==> src/rtl/bcd_scan_source.sv <==
// rtl/bcd_scan_source.sv - binary amount to packed BCD (double-dabble) with a free-running digit scanner
// The display register is only written on the final conversion iteration, so the scan never shows partial digits.
module bcd_scan_source #(
  parameter int WIDTH     = 27,
  parameter int MAX_VALUE = 99999999,
  parameter int DIGITS    = 8
) (
  input  logic             sclk_1ms,
  input  logic             rst,
  input  logic             load,
  input  logic [WIDTH-1:0] amount,
  input  logic             blank_lz,
  output logic             busy,
  output logic             done,
  output logic             overflow,
  output logic [2:0]       digit_sel,
  output logic [3:0]       LED_BCD,
  output logic             digit_blank
);

  localparam int CW = $clog2(WIDTH);
  localparam int BW = 4 * DIGITS;
  localparam logic [WIDTH-1:0] MAX_V = WIDTH'(MAX_VALUE);

  typedef enum logic {IDLE, CONV} state_t;

  state_t           state, state_next;
  logic [WIDTH-1:0] shift_q;
  logic [BW-1:0]    acc_q, acc_adj, acc_next, disp_q;
  logic [CW-1:0]    cnt_q;
  logic             accept, last_iter, too_big;

  logic [2:0]        sel_next;
  logic [DIGITS-1:0] upper_zero;
  logic              blank_next;
  logic [3:0]        digit_next;

  assign too_big   = (amount > MAX_V);
  assign accept    = (state == IDLE) && load;
  assign last_iter = (state == CONV) && (cnt_q == CW'(WIDTH - 1));

  always_ff @(posedge sclk_1ms or posedge rst) begin
    if (rst) state <= IDLE;
    else     state <= state_next;
  end

  always_comb begin
    state_next = state;
    case (state)
      IDLE:    if (load) state_next = CONV;
      CONV:    if (last_iter) state_next = IDLE;
      default: state_next = IDLE;
    endcase
  end

  always_comb begin
    busy = (state == CONV);
  end

  // Add-3 correction on every nibble before the shift, then pull in the next binary bit.
  always_comb begin
    acc_adj = acc_q;
    for (int i = 0; i < DIGITS; i++) begin
      if (acc_q[4*i +: 4] >= 4'd5) acc_adj[4*i +: 4] = acc_q[4*i +: 4] + 4'd3;
    end
    acc_next = {acc_adj[BW-2:0], shift_q[WIDTH-1]};
  end

  always_ff @(posedge sclk_1ms or posedge rst) begin
    if (rst) begin
      shift_q  <= '0;
      acc_q    <= '0;
      cnt_q    <= '0;
      disp_q   <= '0;
      overflow <= 1'b0;
      done     <= 1'b0;
    end else begin
      done <= last_iter;
      if (accept) begin
        shift_q  <= too_big ? MAX_V : amount;
        acc_q    <= '0;
        cnt_q    <= '0;
        overflow <= too_big;
      end else if (state == CONV) begin
        acc_q   <= acc_next;
        shift_q <= {shift_q[WIDTH-2:0], 1'b0};
        cnt_q   <= cnt_q + 1'b1;
        if (last_iter) disp_q <= acc_next;
      end
    end
  end

  // Outputs are computed for the position being entered, so they always match the registered digit_sel.
  assign sel_next = digit_sel + 3'd1;

  always_comb begin
    upper_zero = '0;
    for (int k = 0; k < DIGITS; k++) begin
      upper_zero[k] = ((disp_q >> (4 * k)) == '0);
    end
    blank_next = blank_lz && (sel_next != 3'd0) && upper_zero[sel_next];
    digit_next = disp_q[{sel_next, 2'b00} +: 4];
  end

  always_ff @(posedge sclk_1ms or posedge rst) begin
    if (rst) begin
      digit_sel   <= 3'd0;
      LED_BCD     <= 4'd0;
      digit_blank <= 1'b0;
    end else begin
      digit_sel   <= sel_next;
      digit_blank <= blank_next;
      LED_BCD     <= blank_next ? 4'hF : digit_next;
    end
  end

endmodule

==> config.mk <==
export PLATFORM = asap7
export DESIGN_NAME = bcd_scan_source
export DESIGN_NICKNAME = d
export VERILOG_FILES = /design/src/rtl/bcd_scan_source.sv
export SDC_FILE = /design/constraint.sdc
export NUM_CORES = 1
export LEC_CHECK = 0
export ABC_AREA = 1
export BUFFER_PORTS_ARGS = -buffer_cell BUFx2_ASAP7_75t_R
export CAP_MARGIN = 20
export CORE_MARGIN = 2.5
export CORE_UTILIZATION = 43
export CORNER = WC
export CTS_BUF_LIST = BUFx8_ASAP7_75t_R
export CTS_CLUSTER_SIZE = 16
export DETAILED_ROUTE_END_ITERATION = 10
export PLACE_DENSITY = 0.72
export RECOVER_POWER = 50
export SLEW_MARGIN = 20
export SYNTH_ARGS = -nofsm -noshare
export SYNTH_HDL_FRONTEND = slang
export SYNTH_SLANG_ARGS = --single-unit
==> constraint.sdc <==
# times in ps, capacitances in fF
create_clock -name sclk_1ms -period 690 [get_ports sclk_1ms]
set_input_delay 103.5 -clock sclk_1ms [delete_from_list [all_inputs] [get_ports sclk_1ms]]
set_output_delay 103.5 -clock sclk_1ms [all_outputs]
set_load 2 [all_outputs]
==> asap7_excerpts/config.mk <==
# Excerpt of asap7/config.mk
# The design's config.mk overrides what is set with ?=.
export DONT_USE_CELLS          = *x1p*_ASAP7* *xp*_ASAP7*
export DONT_USE_CELLS          += SDF* ICG*
export IO_PLACER_H             ?= M4
export IO_PLACER_V             ?= M5
export MIN_ROUTING_LAYER       ?= M2
export MIN_CLK_ROUTING_LAYER   ?= M4
export MAX_ROUTING_LAYER       ?= M7
==> asap7_excerpts/tech.lef <==
# Excerpt of asap7/lef/asap7_tech_1x_201209.lef
LAYER M1
  TYPE ROUTING ;
  DIRECTION VERTICAL ;
  PITCH 0.036 ;
  WIDTH 0.018 ;
END M1
LAYER M2
  TYPE ROUTING ;
  DIRECTION HORIZONTAL ;
  WIDTH 0.018 ;
  PITCH 0.045 0.036 ;
END M2
LAYER M3
  TYPE ROUTING ;
  DIRECTION VERTICAL ;
  PITCH 0.036 ;
  WIDTH 0.018 ;
END M3
LAYER M4
  TYPE ROUTING ;
  DIRECTION HORIZONTAL ;
  PITCH 0.048 ;
  WIDTH 0.024 ;
END M4
LAYER M5
  TYPE ROUTING ;
  DIRECTION VERTICAL ;
  PITCH 0.048 ;
  WIDTH 0.024 ;
END M5
LAYER M6
  TYPE ROUTING ;
  DIRECTION HORIZONTAL ;
  PITCH 0.064 ;
  WIDTH 0.032 ;
END M6
LAYER M7
  TYPE ROUTING ;
  DIRECTION VERTICAL ;
  PITCH 0.064 ;
  WIDTH 0.032 ;
  TYPE ROUTING ;
  DIRECTION VERTICAL ;
END M7
# Excerpt of asap7/lef/asap7sc7p5t_28_R_1x_220121a.lef
SITE asap7sc7p5t
  CLASS CORE ;
  SIZE 0.054 BY 0.270 ;
END asap7sc7p5t
==> asap7_excerpts/setRC.tcl <==
# Excerpt of asap7/setRC.tcl
# kohm/um and fF/um, for estimates until the routed wires are extracted.
set_layer_rc -layer M2 -resistance 4.62311E-02 -capacitance 1.84542E-01
set_layer_rc -layer M3 -resistance 3.63251E-02 -capacitance 1.53955E-01
set_layer_rc -layer M4 -resistance 2.03083E-02 -capacitance 1.89434E-01
set_layer_rc -layer M5 -resistance 1.93005E-02 -capacitance 1.71593E-01
set_layer_rc -layer M6 -resistance 1.18619E-02 -capacitance 1.76146E-01
set_layer_rc -layer M7 -resistance 1.25311E-02 -capacitance 1.47030E-01
set_wire_rc -signal -resistance 3.23151E-02 -capacitance 1.73323E-01
set_wire_rc -clock -resistance 5.13971E-02 -capacitance 1.44549E-01
==> asap7_excerpts/cells.lib <==
/* An excerpt, not the whole library; the values are those that the flow read. It holds, for a
   selection of cell families, the type with the most total area after synthesis of run 1. Some
   cells of the worst setup path after synthesis of run 1 are included. Some of that path's arcs
   have their delay table, in full. Of an arc's conditions, only those that set its delay on the
   path are kept. Further tables are examples, with their first few index points only. All files
   have the units and conditions of the first. Other cells, attributes and tables are omitted. */
/* asap7/lib/NLDM/asap7sc7p5t_AO_RVT_SS_nldm_211120.lib.gz */
library (asap7sc7p5t_AO_RVT_SS_nldm_211120) {
  delay_model : table_lookup;
  capacitive_load_unit (1,ff);
  leakage_power_unit : "1pW";
  time_unit : "1ps";
  voltage_unit : "1V";
  nom_temperature : 100;
  nom_voltage : 0.63;
  operating_conditions (PVT_0P63V_100C) {
    process : 1;
    temperature : 100;
    voltage : 0.63;
  }
  power_lut_template (power_template_7x7_x1) {
    variable_1 : input_transition_time;
    variable_2 : total_output_net_capacitance;
  }
  cell (AO21x1_ASAP7_75t_R) {
    area : 0.08748;
    leakage_power () {
      value : 1595.57;
    }
    pin (Y) {
      direction : output;
      function : "(A1 * A2) + (B)";
      internal_power () {
        related_pin : "B";
        when : "(!A1 * !A2)";
        rise_power (power_template_7x7_x1) {
          index_1 ("5, 10");
          index_2 ("0.72, 1.44, 2.88");
          values ( \
            "0.0825674, 0.085276, 0.087346", \
            "0.0801757, 0.0829891, 0.0852547" \
          );
        }
      }
    }
    pin (A1) {
      direction : input;
      capacitance : 0.514506;
    }
    pin (A2) {
      direction : input;
      capacitance : 0.528252;
    }
    pin (B) {
      direction : input;
      capacitance : 0.529141;
    }
  }
}
/* asap7/lib/NLDM/asap7sc7p5t_INVBUF_RVT_SS_nldm_220122.lib.gz */
library (asap7sc7p5t_INVBUF_RVT_SS_nldm_211120) {
  lu_table_template (delay_template_7x7_x1) {
    variable_1 : input_net_transition;
    variable_2 : total_output_net_capacitance;
  }
  cell (INVx2_ASAP7_75t_R) {
    area : 0.05832;
    pin (Y) {
      direction : output;
      function : "!A";
      timing () {
        related_pin : "A";
        timing_sense : negative_unate;
        timing_type : combinational;
        cell_fall (delay_template_7x7_x1) {
          index_1 ("5, 10, 20, 40, 80, 160, 320");
          index_2 ("1.44, 2.88, 5.76, 11.52, 23.04, 46.08, 92.16");
          values ( \
            "7.64839, 11.1772, 18.1694, 32.1173, 59.9632, 115.725, 227.122", \
            "9.46342, 13.0007, 20.0403, 33.9318, 61.8148, 117.44, 228.859", \
            "12.669, 16.7959, 23.8112, 37.7325, 65.6073, 121.241, 232.515", \
            "17.0873, 22.8326, 31.5101, 45.5291, 73.4547, 129.268, 240.304", \
            "23.0666, 31.2309, 43.3065, 60.842, 88.9141, 143.928, 254.577", \
            "31.041, 42.288, 59.2652, 84.1483, 119.386, 175.811, 286.956", \
            "41.5641, 57.5085, 81.2322, 115.708, 165.692, 236.708, 349.171" \
          );
        }
      }
    }
    pin (A) {
      direction : input;
      capacitance : 1.10936;
    }
  }
}
/* asap7/lib/NLDM/asap7sc7p5t_OA_RVT_SS_nldm_211120.lib.gz */
library (asap7sc7p5t_OA_RVT_SS_nldm_211120) {
  lu_table_template (delay_template_7x7_x1) {
    variable_1 : input_net_transition;
    variable_2 : total_output_net_capacitance;
  }
  cell (OA22x2_ASAP7_75t_R) {
    area : 0.1458;
    leakage_power () {
      value : 2555.86;
    }
    pin (Y) {
      direction : output;
      function : "(A1 * B1) + (A1 * B2) + (A2 * B1) + (A2 * B2)";
      timing () {
        related_pin : "B1";
        timing_sense : positive_unate;
        timing_type : combinational;
        when : "(A1 * !A2 * !B2)";
        cell_fall (delay_template_7x7_x1) {
          index_1 ("5, 10, 20, 40, 80, 160, 320");
          index_2 ("1.44, 2.88, 5.76, 11.52, 23.04, 46.08, 92.16");
          values ( \
            "39.4956, 45.1298, 54.1945, 69.6923, 98.3549, 154.419, 266.008", \
            "40.8486, 46.4798, 55.5454, 71.0362, 99.7042, 155.774, 267.361", \
            "43.3539, 48.9814, 58.0479, 73.557, 102.232, 158.284, 269.873", \
            "48.3208, 53.9415, 63.0102, 78.5252, 107.199, 163.27, 274.861", \
            "56.9201, 62.6962, 71.9088, 87.4554, 116.192, 172.246, 283.879", \
            "69.2956, 75.4676, 85.1047, 101.174, 130.163, 186.302, 297.882", \
            "86.5229, 93.304, 103.663, 120.307, 149.757, 206.036, 317.885" \
          );
        }
      }
    }
    pin (A1) {
      direction : input;
      capacitance : 0.505509;
    }
    pin (A2) {
      direction : input;
      capacitance : 0.543659;
    }
    pin (B1) {
      direction : input;
      capacitance : 0.46075;
    }
    pin (B2) {
      direction : input;
      capacitance : 0.51334;
    }
  }
}
/* asap7/lib/NLDM/asap7sc7p5t_SEQ_RVT_SS_nldm_220123.lib */
library (asap7sc7p5t_SEQ_RVT_SS_nldm_220123) {
  power_lut_template (passive_power_template_7x1) {
    variable_1 : input_transition_time;
  }
  cell (DFFASRHQNx1_ASAP7_75t_R) {
    area : 0.37908;
    leakage_power () {
      value : 4004.39;
    }
    pin (QN) {
      direction : output;
      function : "IQN";
    }
    pin (CLK) {
      direction : input;
      capacitance : 0.433982;
      internal_power () {
        when : "(!D * !RESETN * !SETN * !QN)";
        rise_power (passive_power_template_7x1) {
          index_1 ("5, 10, 20");
          values ( \
            "0.212268, 0.210696, 0.208206" \
          );
        }
      }
    }
    pin (D) {
      direction : input;
      capacitance : 0.527811;
    }
    pin (RESETN) {
      direction : input;
      capacitance : 0.704025;
    }
    pin (SETN) {
      direction : input;
      capacitance : 1.02641;
    }
    ff (IQN,IQNN) {
      clear : "!SETN";
      clocked_on : "CLK";
      next_state : "!D";
      preset : "!RESETN";
    }
  }
}
/* asap7/lib/NLDM/asap7sc7p5t_SIMPLE_RVT_SS_nldm_211120.lib.gz */
library (asap7sc7p5t_SIMPLE_RVT_SS_nldm_211120) {
  lu_table_template (delay_template_7x7_x1) {
    variable_1 : input_net_transition;
    variable_2 : total_output_net_capacitance;
  }
  cell (AND2x2_ASAP7_75t_R) {
    area : 0.08748;
    pin (Y) {
      direction : output;
      function : "(A * B)";
      timing () {
        related_pin : "B";
        timing_sense : positive_unate;
        timing_type : combinational;
        cell_fall (delay_template_7x7_x1) {
          index_1 ("5, 10, 20, 40, 80, 160, 320");
          index_2 ("1.44, 2.88, 5.76, 11.52, 23.04, 46.08, 92.16");
          values ( \
            "28.4799, 33.1928, 41.1152, 55.6228, 83.7529, 139.663, 251.243", \
            "30.1334, 34.8366, 42.7967, 57.3146, 85.4659, 141.352, 252.937", \
            "33.7086, 38.4094, 46.3877, 60.9097, 89.1309, 145.002, 256.54", \
            "40.9098, 45.5245, 53.4123, 67.8477, 96.0312, 151.862, 263.44", \
            "52.0512, 57.0897, 65.2995, 79.9126, 107.983, 163.351, 274.894", \
            "67.3305, 72.7524, 81.4372, 96.4364, 124.595, 180.207, 290.629", \
            "87.5312, 93.6967, 103.125, 118.586, 147.11, 203.057, 314.595" \
          );
        }
      }
    }
    pin (A) {
      direction : input;
      capacitance : 0.447496;
    }
    pin (B) {
      direction : input;
      capacitance : 0.490388;
    }
  }
}
## Word-level counts from Yosys, hierarchy flattened

Index checks and enable logic that the tools add are counted.

- Register bits: 107
- Logic and storage cells: 70
- Bits of input ports: 31
- Output and inout port bits: 11

- Multiplexer cells: 21
- Reductions and logical operators: 15
- Order comparisons: 10
- Bitwise operators: 2
- $add $sub $neg: 10
- Shift operators: 1
- Eq/ne operators: 1

Operator list:

| kind | count |
|---|---|
| $logic_not A32 Y1 | 8 |
| $mux W27 | 3 |
| $mux W32 | 2 |
| $ge A4 B3 Y1 const B | 8 |
| $mux W4 | 8 |
| $shiftx A32 B6 Y4 | 1 |
| $add A4 B2 Y4 const B | 7 |
| $gt A27 B27 Y1 const B | 1 |
| $mux W5 | 2 |
| $add A5 B1 Y5 const B | 1 |
| $eq A5 B5 Y1 const B | 1 |
| $logic_and A1 B1 Y1 | 4 |
| $lt A3 B4 Y1 const B | 1 |
| $add A3 B1 Y3 const B | 1 |
| $add A3 B2 Y3 const B | 1 |
| $bmux W1 S3 | 1 |
| $mux W1 | 3 |
| $mux W3 | 1 |
| $reduce_and A3 Y1 | 1 |
| $reduce_bool A3 Y1 | 1 |
| $not A1 Y1 | 2 |
| $pmux W1 S2 | 1 |
| $reduce_bool A2 Y1 | 1 |

## Logic depth before layout (Yosys ltp)

Gate-level depths: netlist of run 1.

- Depth after elaboration: 5
- Depth in mapped cells: 9
- Depth with buffers taken out: 8

## Worst setup path after synthesis of run 1

No wires, ideal clock.

- Path type: reg-to-reg
- From: register digit_sel[0]
- To: register LED_BCD[0]
- Clock period less this slack: 378.0 ps
- Required time: 651.1 ps
- Arrival: 339.1 ps
- Library setup time: 38.9 ps
- Buffers on the path: 0
- Setup slack: 312.0 ps
- Cell stages (with the launch flop): 8
- Cells stage by stage: DFFASRHQNx1 INVx2 NOR2x1 INVx1 OA22x2 AO21x1 AND2x2 OAI21x1

- Cells in the longest elaborated chain, start to end: 5
- Elaborated cells on any way between the ends: 8
- Those cells by class: add/sub (1); shift (1); mux (3); reduce/logical (3)

Ends and longest elaborated chain:

| what | RTL line | source |
|---|---|---|
| from (decl) | 16 | `output logic [2:0] digit_sel,` |
| from (signal assigned) | 111 | `digit_sel <= sel_next;` |
| $add A3 B1 Y3 * | 94 | `assign sel_next = digit_sel + 3'd1;` |
| parallel branches: the longest is 3 deep, another holds $shiftx A32 B6 Y4 | -- |  |
| $mux W4 * | 113 | `LED_BCD <= blank_next ? 4'hF : digit_next;` |
| to (signal assigned) | 113 |  |
| to (decl) | 17 | `output logic [3:0] LED_BCD,` |

Every way passes the cells marked *. The select of a mux whose other input is x is not followed.
A chain may end at the register's enable or synchronous reset.

## Final worst setup path of run 1

- From: register state (netlist: busy)
- To: register cnt_q[4]

- Cells in the longest elaborated chain, start to end: 3
- Elaborated cells on any way between the ends: 4
- Those cells by class: mux (1); bitwise (1); reduce/logical (2)

Ends and longest elaborated chain:

| what | RTL line | source |
|---|---|---|
| from (decl) | 27 | `state_t state, state_next;` |
| from (signal assigned) | 44 | `else state <= state_next;` |
| $not A1 Y1 | 39 | `assign accept = (state == IDLE) && load;` |
| $logic_and A1 B1 Y1 | 39 |  |
| $mux W5 / $reduce_bool A2 Y1 (equally long branches) | -- |  |
| to (signal assigned) | 87 | `cnt_q <= cnt_q + 1'b1;` |
| to (decl) | 30 | `logic [CW-1:0] cnt_q;` |

Parallel ways exist; a longest one is shown, timed or not.

## Use of the excerpt's cells after synthesis of run 1

Cells by type:

| library cell | count | total area (µm²) |
|---|---|---|
| DFFASRHQNx1 | 107 | 40.562 |
| AO21x1 | 65 | 5.686 |
| OA22x2 | 38 | 5.540 |
| AND2x2 | 34 | 2.974 |
| INVx2 | 3 | 0.175 |
| other types (26) | 327 | 31.537 |
| total | 574 | 86.474 |

## Slew, load and delay along the worst setup path after synthesis of run 1

No wires, ideal clock.

- Path type: reg-to-reg
- Clock arrival at the launching flip-flop: 0.0 ps

Arcs:

| library cell | timing arc | edge in and out | input slew (ps) | fanout | output load (fF) | arc delay (ps) |
|---|---|---|---|---|---|---|
| DFFASRHQNx1 | CLK to QN | rise to rise | 0.0 | 6 | 4.90 | 110.8 |
| INVx2 | A to Y | rise to fall | 89.2 | 2 | 2.95 | 32.8 |
| NOR2x1 | B to Y | fall to rise | 35.2 | 4 | 2.59 | 33.4 |
| INVx1 | A to Y | rise to fall | 52.5 | 8 | 4.27 | 42.9 |
| OA22x2 | B1 to Y | fall to fall | 51.7 | 1 | 0.51 | 47.2 |
| AO21x1 | A1 to Y | fall to fall | 14.8 | 1 | 0.49 | 30.9 |
| AND2x2 | B to Y | fall to fall | 13.3 | 1 | 1.17 | 30.4 |
| OAI21x1 | B to Y | fall to rise | 14.2 | 1 | 0.53 | 10.6 |

- Arrival: 339.1 ps
- Required time: 651.1 ps
- Setup slack: 312.0 ps

==> flow_metrics.tcl, run 1 <==
set metrics [dict create \
    grt_pass1_wl_mm 2.522 \
    dr_wl_m3_microns 734 \
    start_util 0.4456 \
    critical_path_buf_inv_count 2 \
    holdPathEnd "shift_q[9]$_DFFE_PP0P_" \
    drive_gt1_frac 0.2507 \
    final_cells 820 \
    slew_violations 0 \
    crit_family "buffers and inverters" \
    power_frac_seq 0.396 \
    combinationalPowerShare 0.474 \
    critPathArrivalTime_ps 646 \
    setup_tns_ps 0 \
    synth_cell_type_count 31 \
    hold_viol_final 0 \
    ir_drop_uv 1983 \
    fin_total_pwr_mw 0.6940 \
    timing.rr.end "cnt_q[4]$_DFFE_PP0P_" \
    fin_nets 744 \
    path_clk_slew_ps 30 \
    track_usage 0.05116 \
    grt_overflow 0 \
    cts_htree_levels 3 \
    cts_resized 0 \
    dieArea_sq_um 367.9 \
    drtIter0Drc 162 \
    max-cap-violations 0 \
    yosysWarnings 1 \
    synth_seq_cells 107 \
    sw_frac_of_total 0.3601 \
    first_pass_iters 3 \
    wl_m4_microns 148 \
    clock_skew_ps 5.613 \
    critPathLaunchType "flip-flop" \
    hold_depth 3 \
    fmax_mhz 1745 \
    hpwlAfterDp_mm 1.141 \
    cp_slowest_cell "AND2x2" \
    io_buffers 41 \
    hp-start "amount[9]" \
    worst-path-stages 5 \
    hold_class "input pin to flip-flop" \
    worst_pin_slew_ps 284.6 \
    grt_max_degree 67 \
    ctsLongestPathBuffers 2 \
    synth.avg_cell_area_sq_um 0.1507 \
    r2r_setup_slack_ps 117 \
    leakagePower_nw 841.3 \
    switchingPower_mw 0.2499 \
    clk_latency_ps 81 \
    drt-wirelength-per-cell_microns 1.851 \
    r2r_start "busy$_DFF_PP0_" \
    ff2ff_path_depth 5 \
    crit_chain "BUFx2 > AND2x2 > INVx1 > OA211x2 > AO21x1" \
    cts-root-buf "BUFx8" \
    numClockSinks 107 \
    synth_cells 574 \
    areaGrowthSynthToFinish_pct 12.31 \
    required_ps 763 \
    core_area_sq_um 194.1 \
    hold_slack_ps 48.02 \
    cts_tree "done" \
    postRouteAntennaNets 0 \
    maxSlewHeadroom 0.1106 \
    crit_fanout 36 \
    gp_congestion 0.5555 \
    drc 0 \
    powerDensity_nw_per_um2 7146 \
    setup_viol 0 \
    place_inst 802 \
    worstSetupPathType "flip-flop to flip-flop" \
    min_period_ps 573.0 \
    numCtsBuffers 9 \
    drt-total-wl_mm 1.518 \
    cp-end-kind "flip-flop" \
    p_clk_frac 0.130 \
    num_rows 51 \
    io_pins 42 \
    cp_slowest_stage_delay_ps 143 \
    fin_crit_sh 0.8304 \
    vias 5486 \
    die_height_microns 19.18 \
    status "complete, no violations" \
    m2_length_microns 614 \
    cts_hold_buf 0 \
    p_int_mw 0.4433 \
    die-width_microns 19.18 \
    postCtsSetupRepairBufs 0 \
    via_per_inst 6.690 \
    antenna_cells 0 \
    grt_pass1_vias 5187 \
    syn_area_sq_um 86.47 \
    ys_seq_area_frac 0.4691 \
    rsz0062_at_grt "false" \
]
metal layers:
metal | GRT usage | share of wire | up-vias
M5 | 0.009893 | 0.014 | 0
M4 | 0.02691 | 0.097 | 29
M1 | - | - | 2095
M7 | 0 | 0 | -
M2 | 0.1139 | 0.40 | 3128
M6 | 0 | 0 | 0
M3 | 0.09947 | 0.48 | 234
Yosys cell counts, drive strengths merged:
| cell type | number | share of area |
|---|---|---|
| NOR2 | 54 | 0.055 |
| TIEHI | 1 | 0.00051 |
| AND4 | 5 | 0.0059 |
| AO21 | 65 | 0.066 |
| DFFASRHQN | 107 | 0.47 |
| OAI21 | 31 | 0.042 |
| OA22 | 38 | 0.064 |
| NOR3 | 1 | 0.0019 |
| OA211 | 1 | 0.0013 |
| NAND2 | 41 | 0.050 |
| AOI22 | 2 | 0.0034 |
| AO32 | 6 | 0.0081 |
| AOI21 | 8 | 0.011 |
| XOR2 | 16 | 0.030 |
| INV | 78 | 0.040 |
| OAI22 | 15 | 0.025 |
| OA21 | 8 | 0.0094 |
| AO22 | 18 | 0.027 |
| BUF | 29 | 0.036 |
| NAND3 | 5 | 0.0093 |
| OR3 | 2 | 0.0020 |
| AND2 | 34 | 0.034 |
| AO221 | 1 | 0.0017 |
| AND3 | 8 | 0.0081 |
logic make-up (layout without fill, tap and decap cells):
| logic type | count (synthesis) | in the layout | synth area share |
|---|---|---|---|
| compound gates | 193 | 193 | 0.2590 |
| simple gates | 150 | 150 | 0.1657 |
| flops | 107 | 107 | 0.4691 |
| buf+inv | 107 | 145 | 0.07604 |
| xor+xnor | 16 | 16 | 0.02967 |
| other cells | 1 | 107 | 0.0005058 |
layout make-up:
type | instances | area [sq um]
Multi-Input combinational cell | 359 | 39.29
Tie cell | 107 | 4.680
Sequential cell | 107 | 40.56
Fill cell | 986 | 96.96
Clock buffer | 10 | 1.750
Clock inverter | 6 | 0.4811
Tap cell | 102 | 2.974
Inverter | 78 | 3.485
Timing Repair Buffer | 51 | 3.893
placed cells by master (no fill, tap or decap), types with 10 or more instances in the layout:
cell	n
AO21x1	65
OA22x2	38
INVx1	74
TIEHIx1	107
NOR2x1	54
BUFx2	47
XOR2x2	16
NAND2x1	29
DFFASRHQNx1	107
OAI21x1	31
NAND2x2	12
AND2x2	34
BUFx8	10
OAI22x1	15
AO22x1	18
power by group through the flow:
stage	logic, mW	registers, mW	clock network, mW
after floorplan	0.307	0.270	0
after global placement	0.322	0.277	0
after CTS	0.330	0.275	0.0918
after detailed placement	0.328	0.278	0
after global routing	0.347	0.279	0.0959
final	0.329	0.275	0.0901
worst max path at each step:
stage	endpoint	start	slack (ps)
2_1_floorplan	LED_BCD[0]$_DFF_PP0_	rst	83
3_3_place_gp	cnt_q[4]$_DFFE_PP0P_	busy$_DFF_PP0_	114
3_5_place_dp	cnt_q[4]$_DFFE_PP0P_	busy$_DFF_PP0_	108
4_1_cts	cnt_q[4]$_DFFE_PP0P_	busy$_DFF_PP0_	104
5_1_grt	cnt_q[4]$_DFFE_PP0P_	busy$_DFF_PP0_	89
6_report	cnt_q[4]$_DFFE_PP0P_	busy$_DFF_PP0_	117
flip-flops by register name (all words and copies together), names as in the netlist:
register and cells:
LED_BCD 4, acc_q 32, disp_q 32, cnt_q 5, digit_sel 3, overflow 1
digit_blank 1, done 1, shift_q 27, busy 1
metrics by stage:
step | instance area, sq um | setup WS [ps] | utilization
3_3_place_gp | 94.58 | 114.4 | 0.4873
5_1_grt | 97.12 | 89.13 | 0.5004
3_5_place_dp | 94.84 | 107.8 | 0.4887
4_1_cts | 97.07 | 104.2 | 0.5002
2_1_floorplan | 91.11 | 82.98 | -
6_report | 97.12 | 117.0 | 0.5004
tightest hold or removal path, delay by kind of cell:
kind | cells | cell delay (ps)
compound gates | 1 | 13
buf+inv | 2 | 38
Power figures use the tool's default switching activity.
==> run 2: changes to the inputs <==
==> constraint.sdc (replaced) <==
# times in ps, capacitances in fF
create_clock -name sclk_1ms -period 595 [get_ports sclk_1ms]
set_input_delay 89.25 -clock sclk_1ms [delete_from_list [all_inputs] [get_ports sclk_1ms]]
set_output_delay 89.25 -clock sclk_1ms [all_outputs]
set_load 2 [all_outputs]
==> flow_metrics.tcl, run 2 (same netlist as run 1, synthesis figures left out) <==
set metrics [dict create \
    status "complete, but fails checks" \
    violations "max-capacitance violations, max-slew violations" \
    setup_tns_ps 0 \
    path_clk_slew_ps 29 \
    cts-root-buf "BUFx8" \
    rsz0062_at_grt "false" \
    via_per_inst 6.655 \
    clk_latency_ps 80 \
    layout_common_cells "DFFASRHQNx1, TIEHIx1, INVx1" \
    grt_pass1_vias 5120 \
    leakagePower_nw 833.4 \
    setup_viol 0 \
    numClockSinks 107 \
    drt-wirelength-per-cell_microns 1.848 \
    fmax_mhz 2030 \
    start_util 0.4456 \
    fin_nets 742 \
    clock_skew_ps 5.898 \
    hold_viol_final 0 \
    num_rows 51 \
    io_pins 42 \
    die-width_microns 19.18 \
    grt_pass1_wl_mm 2.506 \
    antenna_cells 0 \
    powerDensity_nw_per_um2 8286 \
    cp-end-kind "async pin" \
    postCtsSetupRepairBufs 0 \
    first_pass_iters 4 \
    hold_depth 3 \
    die_height_microns 19.18 \
    top_regs "acc_q: 32 flops, disp_q: 32 flops, shift_q: 27 flops" \
    cts_hold_buf 0 \
    max-cap-violations 1 \
    gp_congestion 0.5461 \
    final_util 0.4987 \
    postRouteAntennaNets 0 \
    ir_drop_uv 2459 \
    critPathLaunchType "input pin" \
    maxSlewHeadroom -1.206 \
    fillers 974 \
    numCtsBuffers 9 \
    io_buffers 41 \
    hpwlAfterDp_mm 1.131 \
    grt_max_degree 56 \
    required_ps 701 \
    fin_crit_sh 0.8278 \
    worst_pin_slew_ps 705.8 \
    min_period_ps 492.6 \
    dr_wl_m3_microns 731 \
    worstSetupPathType "input pin to async pin" \
    track_usage 0.05119 \
    critPathArrivalTime_ps 599 \
    hold_class "input pin to flip-flop" \
    crit_fanout 55 \
    cts_htree_levels 3 \
    vias 5437 \
    dieArea_sq_um 367.9 \
    multi_input_area_sq_um 39.29 \
    drtIter0Drc 181 \
    core_area_sq_um 194.1 \
    slew_violations 54 \
    drive_gt1_frac 0.2462 \
    areaGrowthSynthToFinish_pct 11.92 \
    drc 0 \
    ff2ff_path_depth 6 \
    seq_area_sq_um 40.56 \
    grt_overflow 0 \
    cts_resized 0 \
    cts_tree "done" \
    m2_length_microns 610 \
    drt-total-wl_mm 1.510 \
    wl_m4_microns 153 \
    ctsLongestPathBuffers 2 \
]
-- run 2: metrics by stage --
step	setup slack [ps]	instance area [sq um]	total power [mW]	instances	hold slack (ps)
3_3_place_gp	159.5	94.73	0.6962	802	80.79
3_5_place_dp	149.7	94.73	0.7038	802	84.88
2_1_floorplan	2.230	91.11	0.6690	680	78.81
5_1_grt	62.00	96.78	0.8361	817	32.53
6_report	102.4	96.78	0.8019	817	36.39
4_1_cts	137.5	96.84	0.8044	817	35.32
-- run 2: path summary, 6_finish.rpt --
path,startpoint,endpoint,slack (ps)
worst max-delay path,rst,disp_q[5]$_DFFE_PP0P_,102
worst min-delay path,amount[12],shift_q[12]$_DFFE_PP0P_,36
worst max register to register,busy$_DFF_PP0_,disp_q[13]$_DFFE_PP0P_,128
worst min register to register,shift_q[0]$_DFFE_PP0P_,shift_q[0]$_DFFE_PP0P_,83
max in group sclk_1ms,busy$_DFF_PP0_,busy,118
min in group asynchronous,rst,shift_q[22]$_DFFE_PP0P_,202
-- run 2: where the power goes --
part	total [mW]	switching (mW)	internal, mW
Combinational	0.382	0.177	0.205
Sequential	0.319	0.0579	0.261
Clock	0.101	0.0536	0.0474
Total	0.802	0.288	0.513
-- run 2: area by class of cell --
type,instances,share of cell area
Timing Repair Buffer,49,0.03796
Clock inverter,5,0.003766
Sequential cell,107,0.4191
Tap cell,102,0.03073
Multi-Input combinational cell,359,0.4060
Tie cell,107,0.04836
Clock buffer,10,0.01808
Inverter,78,0.03600
-- run 2: worst max-delay path, cell delays in order --
cell,delay [ps]
BUFx2,23
INVx1,292
BUFx6f,158
-- run 2: metal layers --
| layer | vias up | GRT usage | part of all wire |
|---|---|---|---|
| M7 | - | 0 | 0 |
| M6 | 0 | 0 | 0 |
| M5 | 0 | 0.007719 | 0.0093 |
| M4 | 15 | 0.02638 | 0.10 |
| M3 | 250 | 0.09801 | 0.48 |
| M2 | 3082 | 0.1181 | 0.40 |
| M1 | 2090 | - | - |
